## config.mk

```make
export PLATFORM = asap7
export DESIGN_NAME = processing_unit
export DESIGN_NICKNAME = d
export VERILOG_FILES = /design/src/rtl/lc3_pkg.sv /design/src/rtl/reg_file.sv /design/src/rtl/processing_unit.sv
export SDC_FILE = /design/constraint.sdc
export NUM_CORES = 1
export LEC_CHECK = 0
export ABC_AREA = 1
export BUFFER_PORTS_ARGS = -buffer_cell BUFx2_ASAP7_75t_R
export CELL_PAD_IN_SITES_DETAIL_PLACEMENT = 0
export CELL_PAD_IN_SITES_GLOBAL_PLACEMENT = 1
export CORE_MARGIN = 1
export CORE_UTILIZATION = 30
export CORNER = TC
export DETAILED_ROUTE_END_ITERATION = 12
export PLACE_DENSITY = 0.56
export SYNTH_ARGS = -nofsm -noshare
export SYNTH_HDL_FRONTEND = slang
export SYNTH_SLANG_ARGS = --single-unit
```

## constraint.sdc

```tcl
# times in ps, capacitances in fF
create_clock -name clk -period 425 [get_ports clk]
set_input_delay 21.25 -clock clk [delete_from_list [all_inputs] [get_ports clk]]
set_output_delay 21.25 -clock clk [all_outputs]
set_load 0.5 [all_outputs]
```

## src/rtl/lc3_pkg.sv

```systemverilog
// Shared LC-3 datapath types: word/register-address typedefs, ALU and address-mux
// encodings, and the imm5 sign-extension helper.
package lc3_pkg;

    typedef logic [15:0] word_t;
    typedef logic [2:0]  reg_addr_t;

    localparam int unsigned NUM_REGS = 8;

    typedef enum logic [1:0] {
        ALU_ADD   = 2'b00,
        ALU_AND   = 2'b01,
        ALU_NOT   = 2'b10,
        ALU_PASSA = 2'b11
    } aluk_e;

    typedef enum logic [1:0] {
        SR1_IR11_9   = 2'b00,
        SR1_IR8_6    = 2'b01,
        SR1_R6       = 2'b10,
        SR1_IR8_6_B  = 2'b11
    } sr1mux_e;

    typedef enum logic [1:0] {
        DR_IR11_9    = 2'b00,
        DR_R7        = 2'b01,
        DR_R6        = 2'b10,
        DR_IR11_9_B  = 2'b11
    } drmux_e;

    function automatic word_t sext5(input logic [4:0] imm);
        return {{11{imm[4]}}, imm};
    endfunction

endpackage

```

## src/rtl/reg_file.sv

```systemverilog
// 8 x 16-bit register file: one synchronous write port, two combinational read
// ports without write-to-read bypass, asynchronous active-low clear.
module reg_file
    import lc3_pkg::*;
(
    input  logic        clk,
    input  logic        reset,
    input  logic        we_i,
    input  logic [2:0]  wrAddr_i,
    input  logic [15:0] wrData_i,
    input  logic [2:0]  rdAddrA_i,
    output logic [15:0] rdDataA_o,
    input  logic [2:0]  rdAddrB_i,
    output logic [15:0] rdDataB_o
);

    word_t regs_q [NUM_REGS];
    word_t regs_d [NUM_REGS];

    always_comb begin
        regs_d = regs_q;
        if (we_i) begin
            regs_d[wrAddr_i] = wrData_i;
        end
    end

    always_ff @(posedge clk or negedge reset) begin
        if (!reset) begin
            regs_q <= '{default: '0};
        end else begin
            regs_q <= regs_d;
        end
    end

    // Reads see only committed state, so a same-cycle write shows up after the edge.
    assign rdDataA_o = regs_q[rdAddrA_i];
    assign rdDataB_o = regs_q[rdAddrB_i];

endmodule

```

## src/rtl/processing_unit.sv

```systemverilog
// LC-3 execution core: register-address steering, operand-B selection and the
// 16-bit ALU around an 8-entry register file.
module processing_unit
    import lc3_pkg::*;
(
    input  logic        clk,
    input  logic        reset,
    input  logic        ld_reg,
    input  logic [1:0]  aluk,
    input  logic [2:0]  ir_11_9,
    input  logic [2:0]  ir_8_6,
    input  logic [2:0]  ir_2_0,
    input  logic [1:0]  sr1mux,
    input  logic [1:0]  drmux,
    input  logic        ir_5,
    input  logic [4:0]  ir_4_0,
    input  logic [15:0] from_bus,
    output logic [15:0] sr1_out,
    output logic [15:0] to_bus
);

    reg_addr_t sr1Addr;
    reg_addr_t drAddr;
    word_t     srcA;
    word_t     sr2Data;
    word_t     srcB;
    word_t     aluResult;

    always_comb begin
        sr1Addr = ir_8_6;
        case (sr1mux_e'(sr1mux))
            SR1_IR11_9:  sr1Addr = ir_11_9;
            SR1_IR8_6:   sr1Addr = ir_8_6;
            SR1_R6:      sr1Addr = 3'd6;
            SR1_IR8_6_B: sr1Addr = ir_8_6;
            default:     sr1Addr = ir_8_6;
        endcase
    end

    always_comb begin
        drAddr = ir_11_9;
        case (drmux_e'(drmux))
            DR_IR11_9:   drAddr = ir_11_9;
            DR_R7:       drAddr = 3'd7;
            DR_R6:       drAddr = 3'd6;
            DR_IR11_9_B: drAddr = ir_11_9;
            default:     drAddr = ir_11_9;
        endcase
    end

    // from_bus only feeds the write port, so looping to_bus back is combinationally safe.
    reg_file u_regFile (
        .clk       (clk),
        .reset     (reset),
        .we_i      (ld_reg),
        .wrAddr_i  (drAddr),
        .wrData_i  (from_bus),
        .rdAddrA_i (sr1Addr),
        .rdDataA_o (srcA),
        .rdAddrB_i (ir_2_0),
        .rdDataB_o (sr2Data)
    );

    assign srcB = ir_5 ? sext5(ir_4_0) : sr2Data;

    always_comb begin
        aluResult = srcA;
        case (aluk_e'(aluk))
            ALU_ADD:   aluResult = srcA + srcB;
            ALU_AND:   aluResult = srcA & srcB;
            ALU_NOT:   aluResult = ~srcA;
            ALU_PASSA: aluResult = srcA;
            default:   aluResult = srcA;
        endcase
    end

    assign sr1_out = srcA;
    assign to_bus  = aluResult;

endmodule

```

==> impl_metrics.yaml, run 1 <==
power:
  powerDensity_nw_per_um2: 8960
  p_leak_uw: 0.168
  peakVddDrop_uv: 3900
worst_setup_path:
  crit_path_cell_trace: "AO21x1 > OA21x2 > NAND2x1 > AOI21x1 > AOI21x1 > INVx2 > FAx1 > INVx1 > NOR2x1 > OAI21x1 > OA21x2 > XOR2x2 > OAI21x1 > BUFx3"
  endpoint_kind: "output pin"
  critPathMaxStageDelay_ps: 63
  start_kind: "flop"
  worst-path-buf-inv: 3
  crit_required_ps: 404
  path_class: "reg2out"
  crit_family: "compound AO/OA/AOI/OAI gates"
  critPathMaxFanout: 2
  worst-endpoint-arrival_ps: 446
  worst_path_max_delay_cell: "DFFASRHQNx1"
floorplan:
  die_h_um: 26.3
  initial_core_util_pct: 30.4
  ios: 72
  rows: 89
  die_area_um2: 691
  die_w_um: 26.3
  core_region_area_um2: 583
cts:
  cts_tree: "done"
  path_clk_slew_ps: 13
  clockBufferDepth: 2
  clkLatencyLatePin_ps: 79
  htreeDepth: 4
  numCtsBuffers: 17
  cts_num_sinks: 128
  root_buffer: "BUFx8"
logic_synthesis:
  synth-main-ff-cell: "DFFASRHQNx1"
  synth-seq-cells: 128
  yosysTopAreaCellShare_pct: 27.4
  seq_area_frac_synth_pct: 27.4
  async_flop_share_pct: 100
  netlist_instances: 1508
  synth_cell_type_count: 34
  syn_area_per_cell_um2: 0.117
  syn-cell-area_um2: 177
  yosysWarningCount: 1
  yosys.area.top_type: "DFFASRHQNx1"
  yosys-top-cells-area: "DFFASRHQNx1, OAI21x1, AOI21x1, NOR2x1, NAND2x1"
placed_design:
  dp_hpwl_um: 4220
  dp_slack_ps: -22.1
  placed_area_um2: 208
  portBuffers: 71
  routabilityCongestion: 0.577
final_layout:
  drive_gt1_share_pct: 30.6
  largest_register_ffs: 128
  stdcell_area_um2: 223
  finalNetCount: 1976
  regMostFlops: "u_regFile.regs_q"
  top_regs: "u_regFile.regs_q: 128 flops"
  diodes: 0
  final_core_util_pct: 38.2
  area_growth_pct: 25.7
detailed_routing:
  drt_wl_total_um: 5590
  routed_via_density: 7.05
  firstDrtPassIters: 4
  num_vias: 14982
  wl_per_cell_um: 2.63
  dr.first_iter.drc_count: 223
  ant_nets: 0
  drc: 0
timing:
  final_max_slew_viol_count: 0
  finalClockSkew_ps: 0
  timing.fmax_mhz: 2140
  maxSlewHeadroom_pct: 1.55
  setup_violations: 14
  hold_viol_final: 0
  period_needed_ps: 467
  tightest_slew_ps: 315
  rsz0062_at_grt: "true"
  finalSetupTns_ps: -366
  period_share_pct: 110
  worst_slack_ps: -42.1
  finalHoldWorstSlack_ps: 6.31
global_routing:
  grt_pass1_wl_um: 8270
  first_global_vias: 13161
  grt_overflow: 0
  grt_usage_pct: 9.81
  grt_max_degree: 101
job:
  maxCapViolCount: 0
status:
  status: "complete, but fails checks"
  violations: "negative setup slack"
hold_path:
  worstHoldPathType: "in2reg"
==> cell usage in the layout (no fill, tap or decap), drive strengths merged, types with 2 or more instances in the layout <==
master     netlist  final
AO22             2      2
AND3             7      7
OR4              6      6
NAND2          178    178
AND2            45     45
NOR3             7      7
OAI21          223    223
OA211            2      2
NOR2           205    205
OA21            83     83
XOR2            12     12
DFFASRHQN      128    128
NAND3           15     15
BUF             95    400
OR3              3      3
AOI211           6      6
INV            190    197
AO21           121    121
TIEHI            1    128
AOI21          168    168
AO221            6      6
==> cell usage after synthesis (all sizes together) (2+ instances only) <==
master / number
AND2: 45
AND3: 7
AO21: 121
AO22: 2
AO221: 6
AOI21: 168
AOI211: 6
BUF: 95
DFFASRHQN: 128
INV: 190
NAND2: 178
NAND3: 15
NOR2: 205
NOR3: 7
OA21: 83
OA211: 2
OAI21: 223
OR3: 3
OR4: 6
XOR2: 12
==> cells by family after synthesis <==
family          share of synthesized area (%)
simple gates                             24.1
buf+inv                                  9.08
xor+xnor                                 1.18
other cells                            0.0247
flops                                    27.4
fa+ha+maj                               0.189
compound gates                           38.0
==> through the flow <==
stage	std cells	total power (uW)
2_1_floorplan	1635	1190
3_3_place_gp	2014	1440
3_5_place_dp	2014	1450
4_1_cts	2121	2000
5_1_grt	2125	2070
6_report	2125	2000
==> final timing paths <==
path	to	slack [ps]	cells after the start	from
max in group asynchronous	u_regFile.regs_q[14]$_DFFE_PN0P_	305	5	reset
hold / removal	u_regFile.regs_q[5]$_DFFE_PN0P_	6	4	from_bus[5]
hold reg to reg	u_regFile.regs_q[127]$_DFFE_PN0P_	74	2	u_regFile.regs_q[127]$_DFFE_PN0P_
min in group asynchronous	u_regFile.regs_q[38]$_DFFE_PN0P_	9	5	reset
setup reg to reg	u_regFile.regs_q[0]$_DFFE_PN0P_	251	5	u_regFile.regs_q[0]$_DFFE_PN0P_
setup / recovery	to_bus[8]	-42	14	u_regFile.regs_q[0]$_DFFE_PN0P_
==> tightest hold or removal path, cell delays in order <==
cell and delay, ps:
BUFx2 15, BUFx2 19, BUFx2 22, AO21x1 22
==> layout make-up <==
type / count / area, um2
tie: 128 / 5.60
clock inverter: 7 / 0.598
clock buffer: 24 / 6.31
timing repair buffer: 376 / 34.6
sequential: 128 / 48.5
inverter: 190 / 8.75
tap: 178 / 5.19
multi-input combinational: 1094 / 113
fill: 3060 / 360
==> per-layer routing <==
layer	wire (um)	vias to the layer above	GRT usage, %	share of wire [%]
M1	-	5652	-	-
M6	0	0	0	0
M3	2620	711	18.7	47
M7	0	-	0	0
M2	2520	8574	25.9	45
M5	60	0	1.38	1.1
M4	397	45	1.79	7.1
==> repair_timing <==
item | 4_1_cts | 5_1_grt
setup buffers | 40 | 4
setup endpoints to repair | 15 | 16
pin swaps | 34 | 15
gates resized for setup | 36 | 10
hold buffers | 37 | 0
endpoints found under the hold margin | 114 | 0
==> power breakdown <==
group	total, uW	leakage [uW]	internal, uW	switching [uW]
Combinational	956	0.135	451	505
Sequential	545	0.0231	447	97.8
Clock	494	0.0105	316	178
Total	2000	0.168	1210	781
Note: power is estimated with default switching activity, not from simulation.
==> inputs of run 2 (changes only) <==
--- a/config.mk
+++ b/config.mk
@@ -5,7 +5,6 @@
 export SDC_FILE = /design/constraint.sdc
 export NUM_CORES = 1
 export LEC_CHECK = 0
-export ABC_AREA = 1
 export BUFFER_PORTS_ARGS = -buffer_cell BUFx2_ASAP7_75t_R
 export CELL_PAD_IN_SITES_DETAIL_PLACEMENT = 0
 export CELL_PAD_IN_SITES_GLOBAL_PLACEMENT = 1
@@ -13,7 +12,8 @@
 export CORE_UTILIZATION = 30
 export CORNER = TC
 export DETAILED_ROUTE_END_ITERATION = 12
-export PLACE_DENSITY = 0.56
+export PLACE_DENSITY = 0.55
+export REMOVE_ABC_BUFFERS = 1
 export SYNTH_ARGS = -nofsm -noshare
 export SYNTH_HDL_FRONTEND = slang
 export SYNTH_SLANG_ARGS = --single-unit
==> run 2 against run 1 <==
Cell area is 12% lower. Die area shrank 13%. Sequential share of layout area up 2.9 points. Clock skew unchanged. The flow still finishes with violations (negative setup slack). Hold slack barely moved. Non-clock buffer count increased by 15. Power shrank 3.9%. Clock power shrank 1%. Global-route usage is 0.60 points lower.
==> impl_metrics.yaml, run 2 <==
placed_design:
  routabilityCongestion: 0.575
  dp_cells: 1700
  portBuffers: 71
  dp_hpwl_um: 3420
logic_synthesis:
  synth-main-ff-cell: "DFFASRHQNx1"
  async_flop_share_pct: 100
  netlist_instances: 1161
  synth_cell_type_count: 42
  yosys-top-cells-area: "DFFASRHQNx1, OA211x2, NAND2x1, AO21x1, OA21x2"
  seq_area_frac_synth_pct: 31.8
  yosysWarningCount: 1
  yosys.area.top_type: "DFFASRHQNx1"
  synth-seq-cells: 128
  syn-cell-area_um2: 153
  syn_area_per_cell_um2: 0.132
  synth_common_cells: "OA211x2, NAND2x1, DFFASRHQNx1"
  yosysMostFrequentCell: "OA211x2"
  yosysTopAreaCellShare_pct: 31.8
worst_setup_path:
  endpoint_kind: "output pin"
  worst-path-buf-inv: 3
  path_common_cell: "OA211x2"
  start_kind: "flop"
  crit_family: "compound AO/OA/AOI/OAI gates"
  path_class: "reg2out"
  crit_path_cell_trace: "OA211x2 > AO211x2 > OA211x2 > NOR2x2 > INVx2 > FAx1 > INVx1 > AO31x2 > AO31x2 > OR2x2 > OR4x1 > OA211x2 > XNOR2x1 > OR3x1 > OA211x2 > BUFx3"
  worst-endpoint-arrival_ps: 578
  critPathMaxStageDelay_ps: 61
  crit_required_ps: 404
  worst_path_max_delay_cell: "DFFASRHQNx1"
  critPathMaxFanout: 4
timing:
  timing.fmax_mhz: 1670
  period_share_pct: 141
  worst_slack_ps: -174
  finalHoldWorstSlack_ps: 6.35
  setup_violations: 15
  final_max_slew_viol_count: 0
  rsz0062_at_grt: "true"
  tightest_slew_ps: 187
  period_needed_ps: 599
  maxSlewHeadroom_pct: 41.5
  finalClockSkew_ps: 0
  hold_viol_final: 0
final_layout:
  final_cells: 1780
  largest_register_ffs: 128
  area_growth_pct: 28.9
  regMostFlops: "u_regFile.regs_q"
  finalNetCount: 1642
  top_regs: "u_regFile.regs_q: 128 flops"
  layout_commonest_cell: "BUFx3"
  diodes: 0
  final_cell_mix: "BUFx3, OA211x2, NAND2x1, DFFASRHQNx1, TIEHIx1"
  drive_gt1_share_pct: 49.3
floorplan:
  die_area_um2: 603
  die_h_um: 24.6
  initial_core_util_pct: 30.3
  rows: 83
  ios: 72
  die_w_um: 24.6
  core_region_area_um2: 505
cts:
  htreeDepth: 4
  clkLatencyLatePin_ps: 82
  cts_tree: "done"
  path_clk_slew_ps: 13
  numCtsBuffers: 17
  clockBufferDepth: 2
  root_buffer: "BUFx8"
  cts_num_sinks: 128
status:
  status: "complete, but fails checks"
  violations: "negative setup slack"
detailed_routing:
  ant_nets: 0
  wl_per_cell_um: 2.60
  m2Wirelength_um: 2060
  routed_via_density: 7.24
  wl_m4_um: 253
  dr.first_iter.drc_count: 268
  num_vias: 12890
  wl_m3_um: 2220
  drc: 0
  firstDrtPassIters: 4
  drt_wl_total_um: 4630
global_routing:
  grt_usage_pct: 9.20
  first_global_vias: 11382
  grt_overflow: 0
  grt_max_degree: 40
  grt_pass1_wl_um: 6810
power:
  peakVddDrop_uv: 3360
  p_leak_uw: 0.148
  powerDensity_nw_per_um2: 9740
hold_path:
  worstHoldPathType: "in2reg"
job:
  maxCapViolCount: 0
[run 2: cell count changes after synthesis, moves of 24 or more]
cell and change:
INVx1 -119, OA211x2 +132, NAND2x1 -46, AO211x2 +24
OAI21x1 -197, NOR2x1 -116, OR3x1 +47, AOI21x1 -149
[run 2: worst paths after layout]
path / from / to / slack, ps / cells after the start
worst max-delay path: u_regFile.regs_q[65]$_DFFE_PN0P_ / to_bus[12] / -174 / 16
worst min-delay path: from_bus[12] / u_regFile.regs_q[12]$_DFFE_PN0P_ / 6 / 4
worst max register to register: u_regFile.regs_q[96]$_DFFE_PN0P_ / u_regFile.regs_q[96]$_DFFE_PN0P_ / 264 / 4
worst min register to register: u_regFile.regs_q[94]$_DFFE_PN0P_ / u_regFile.regs_q[94]$_DFFE_PN0P_ / 71 / 2
max in group asynchronous: reset / u_regFile.regs_q[19]$_DFFE_PN0P_ / 305 / 5
min in group asynchronous: reset / u_regFile.regs_q[122]$_DFFE_PN0P_ / 10 / 4
[run 2: cells by family after synthesis]
| kind of cell | count (synthesis) | synth area share (%) |
|---|---|---|
| AOI/OAI and AO/OA | 461 | 36.0 |
| xor gates and xnor gates | 29 | 3.08 |
| buffers and inverters | 167 | 6.91 |
| other | 1 | 0.0286 |
| and+or+nand+nor | 365 | 21.3 |
| DFF | 128 | 31.8 |
| adders and majority gates | 10 | 0.907 |
[run 2: cell type report]
| cell class | count | area (um2) |
|---|---|---|
| fillers | 2571 | 308 |
| multi-input cells | 865 | 93.7 |
| flip-flops and latches | 128 | 48.5 |
| repair buffers | 391 | 34.2 |
| clock buffers | 21 | 5.86 |
| tie cells | 128 | 5.60 |
| well taps | 166 | 4.84 |
| inverters | 70 | 3.11 |
| clock inverters | 11 | 0.977 |
[run 2: repair_timing]
action | CTS | global route
endpoints found under the hold margin | 185 | 0
setup buffers | 5 | 6
resized for setup | 21 | 1
hold buffers | 37 | 0
endpoints found under the setup margin | 15 | 15
pin swaps | 41 | 24
[run 2: through the flow]
| step | area (um2) | util (%) | setup slack, ps | setup TNS (ps) | power (uW) |
|---|---|---|---|---|---|
| floorplan | 151 | - | -254 | -2966 | 1080 |
| global route | 197 | 39.0 | -194 | -1909 | 1990 |
| global placement | 186 | 36.8 | -143 | -1236 | 1410 |
| finish | 197 | 39.0 | -174 | -1628 | 1920 |
| CTS | 196 | 38.9 | -190 | -1802 | 1920 |
| detailed placement | 186 | 36.8 | -145 | -1278 | 1410 |
[run 2: tightest hold or removal path, stage by stage]
cell	delay, ps
BUFx2	15
BUFx2	17
BUFx2	25
AO21x1	24
[run 2: per-layer routing]
metal	track usage, %	part of all wire (%)	up-vias
M6	0	0	0
M1	-	-	4851
M2	22.9	44	7449
M4	1.57	5.5	72
M3	18.2	48	516
M7	0	0	-
M5	2.07	2.1	2
[run 2: report_power, final]
group          leakage [uW]  switching [uW]  internal (uW)  total [uW]
registers            0.0235            71.6            443         514
logic                 0.114             378            536         915
clock network        0.0103             186            302         488
total                 0.148             636           1280        1920
==> inputs of run 3 (changes only) <==
--- a/config.mk
+++ b/config.mk
@@ -9,10 +9,10 @@
 export CELL_PAD_IN_SITES_DETAIL_PLACEMENT = 0
 export CELL_PAD_IN_SITES_GLOBAL_PLACEMENT = 1
 export CORE_MARGIN = 1
-export CORE_UTILIZATION = 30
+export CORE_UTILIZATION = 45
 export CORNER = TC
 export DETAILED_ROUTE_END_ITERATION = 12
-export PLACE_DENSITY = 0.55
+export PLACE_DENSITY = 0.77
 export REMOVE_ABC_BUFFERS = 1
 export SYNTH_ARGS = -nofsm -noshare
 export SYNTH_HDL_FRONTEND = slang
==> run 3 against run 2 <==
Non-clock buffer count grew 44. Clock-buffer cell count shrank 1. The flow still finishes with violations (negative setup slack). Cell area grew 0.94%. Register-to-register slack lost 13 ps. Power fell by 5.6%. Global-route usage increased by 2.8 points.
==> impl_metrics.yaml, run 3 (same netlist as run 2, synthesis figures left out) <==
status:
  status: "complete, but fails checks"
  violations: "negative setup slack"
timing:
  hold_viol_final: 0
  period_needed_ps: 602
  period_share_pct: 142
  timing.fmax_mhz: 1660
  rsz0062_at_grt: "true"
  final_max_slew_viol_count: 0
  finalClockSkew_ps: 0
  finalHoldWorstSlack_ps: 14.3
  setup_violations: 15
  maxSlewHeadroom_pct: 52.3
  worst_slack_ps: -177
  tightest_slew_ps: 153
worst_setup_path:
  worst-endpoint-arrival_ps: 581
  path_class: "reg2out"
  endpoint_kind: "output pin"
  start_kind: "flop"
  critPathMaxFanout: 3
  crit_required_ps: 404
final_layout:
  top_regs: "u_regFile.regs_q: 128 flops"
  regMostFlops: "u_regFile.regs_q"
  diodes: 0
  final_core_util_pct: 59.8
  finalNetCount: 1686
  layout_commonest_cell: "BUFx3"
  drive_gt1_share_pct: 50.6
  area_growth_pct: 30.1
  nFillCells: 1819
  final_cells: 1792
  final_cell_mix: "BUFx3, OA211x2, NAND2x1, DFFASRHQNx1, TIEHIx1"
  largest_register_ffs: 128
placed_design:
  dp_cells: 1685
  routabilityCongestion: 0.599
  dp_hpwl_um: 2970
  portBuffers: 71
detailed_routing:
  dr.first_iter.drc_count: 326
  wl_per_cell_um: 2.29
  ant_nets: 0
  drc: 0
  num_vias: 13088
  drt_wl_total_um: 4100
  firstDrtPassIters: 5
  routed_via_density: 7.30
global_routing:
  grt_pass1_wl_um: 6160
  grt_overflow: 0
  first_global_vias: 11537
  grt_max_degree: 63
  grt_usage_pct: 12.0
cts:
  clockBufferDepth: 2
  root_buffer: "BUFx4"
  clkLatencyLatePin_ps: 89
  htreeDepth: 4
  numCtsBuffers: 17
  path_clk_slew_ps: 16
  cts_num_sinks: 128
  cts_tree: "done"
floorplan:
  core_region_area_um2: 332
  die_area_um2: 417
  die_w_um: 20.4
  initial_core_util_pct: 46.0
  rows: 67
  ios: 72
  die_h_um: 20.4
hold_path:
  worstHoldPathType: "in2reg"
power:
  peakVddDrop_uv: 3380
  powerDensity_nw_per_um2: 9110
  p_leak_uw: 0.149
job:
  maxCapViolCount: 0
## run 3: cell count changes in the layout (fill, tap and decap cells not counted), moves of 2 or more
| cell | before | now |
|---|---|---|
| BUFx10 | 3 | 19 |
| BUFx16f | 16 | 0 |
| BUFx2 | 93 | 118 |
| BUFx3 | 278 | 291 |
| BUFx6f | 21 | 25 |
| CKINVDCx5p33 | 0 | 4 |
| INVx3 | 4 | 2 |
| INVx5 | 5 | 3 |
## run 3: metal layers
layer | wire length, um | track usage, %
M2 | 1520 | 28.7
M3 | 2040 | 24.9
M4 | 469 | 2.85
M5 | 74 | 1.96
M6 | 0 | 0
M7 | 0 | 0
## run 3: critical path: stages (launching register included)
cell and delay [ps]:
DFFASRHQNx1 68, OA21x2 25, AO221x1 27, OA211x2 37
OR3x1 36, FAx1 33, INVx1 16, AO31x2 23
AO31x2 23, OR2x2 25, OR4x1 31, OA211x2 39
XNOR2x1 24, OR3x1 29, OA211x2 36, BUFx3 18
## run 3: worst paths after layout
kind | startpoint | slack, ps | to | cells after the start
min in group asynchronous | reset | 17 | u_regFile.regs_q[65]$_DFFE_PN0P_ | 6
setup reg to reg | u_regFile.regs_q[16]$_DFFE_PN0P_ | 251 | u_regFile.regs_q[16]$_DFFE_PN0P_ | 5
setup / recovery | u_regFile.regs_q[0]$_DFFE_PN0P_ | -177 | to_bus[12] | 15
hold reg to reg | u_regFile.regs_q[127]$_DFFE_PN0P_ | 71 | u_regFile.regs_q[127]$_DFFE_PN0P_ | 2
max in group asynchronous | reset | 342 | u_regFile.regs_q[114]$_DFFE_PN0P_ | 6
hold / removal | from_bus[0] | 14 | u_regFile.regs_q[32]$_DFFE_PN0P_ | 5
## run 3: power breakdown
part	switching [uW]	total (uW)	internal (uW)
logic	374	922	547
clock network	169	371	202
registers	74.8	516	442
total	618	1810	1190
## run 3: cell type report
class | instances | area [um2] | share of cell area (%)
Multi-Input combinational cell | 865 | 93.7 | 47.2
Sequential cell | 128 | 48.5 | 24.4
Timing Repair Buffer | 435 | 38.0 | 19.1
Tie cell | 128 | 5.60 | 2.82
Tap cell | 134 | 3.91 | 1.97
Clock buffer | 20 | 3.85 | 1.94
Inverter | 70 | 3.11 | 1.56
Clock inverter | 12 | 2.00 | 1.01
## run 3: repair_timing
item	CTS	global route
setup endpoints to repair	15	15
hold endpoints to repair	190	32
setup buffers	12	5
hold buffers	58	6
pin swaps	54	16
## run 3: stage by stage
stage | setup TNS, ps | total power [uW] | area, um2 | setup WS [ps]
after global routing | -1891 | 1870 | 199 | -197
after CTS | -1639 | 1800 | 198 | -182
after detailed placement | -1112 | 1400 | 186 | -131
after global placement | -1045 | 1400 | 186 | -126
final | -1611 | 1810 | 199 | -177
after floorplan | -2966 | 1080 | 151 | -254
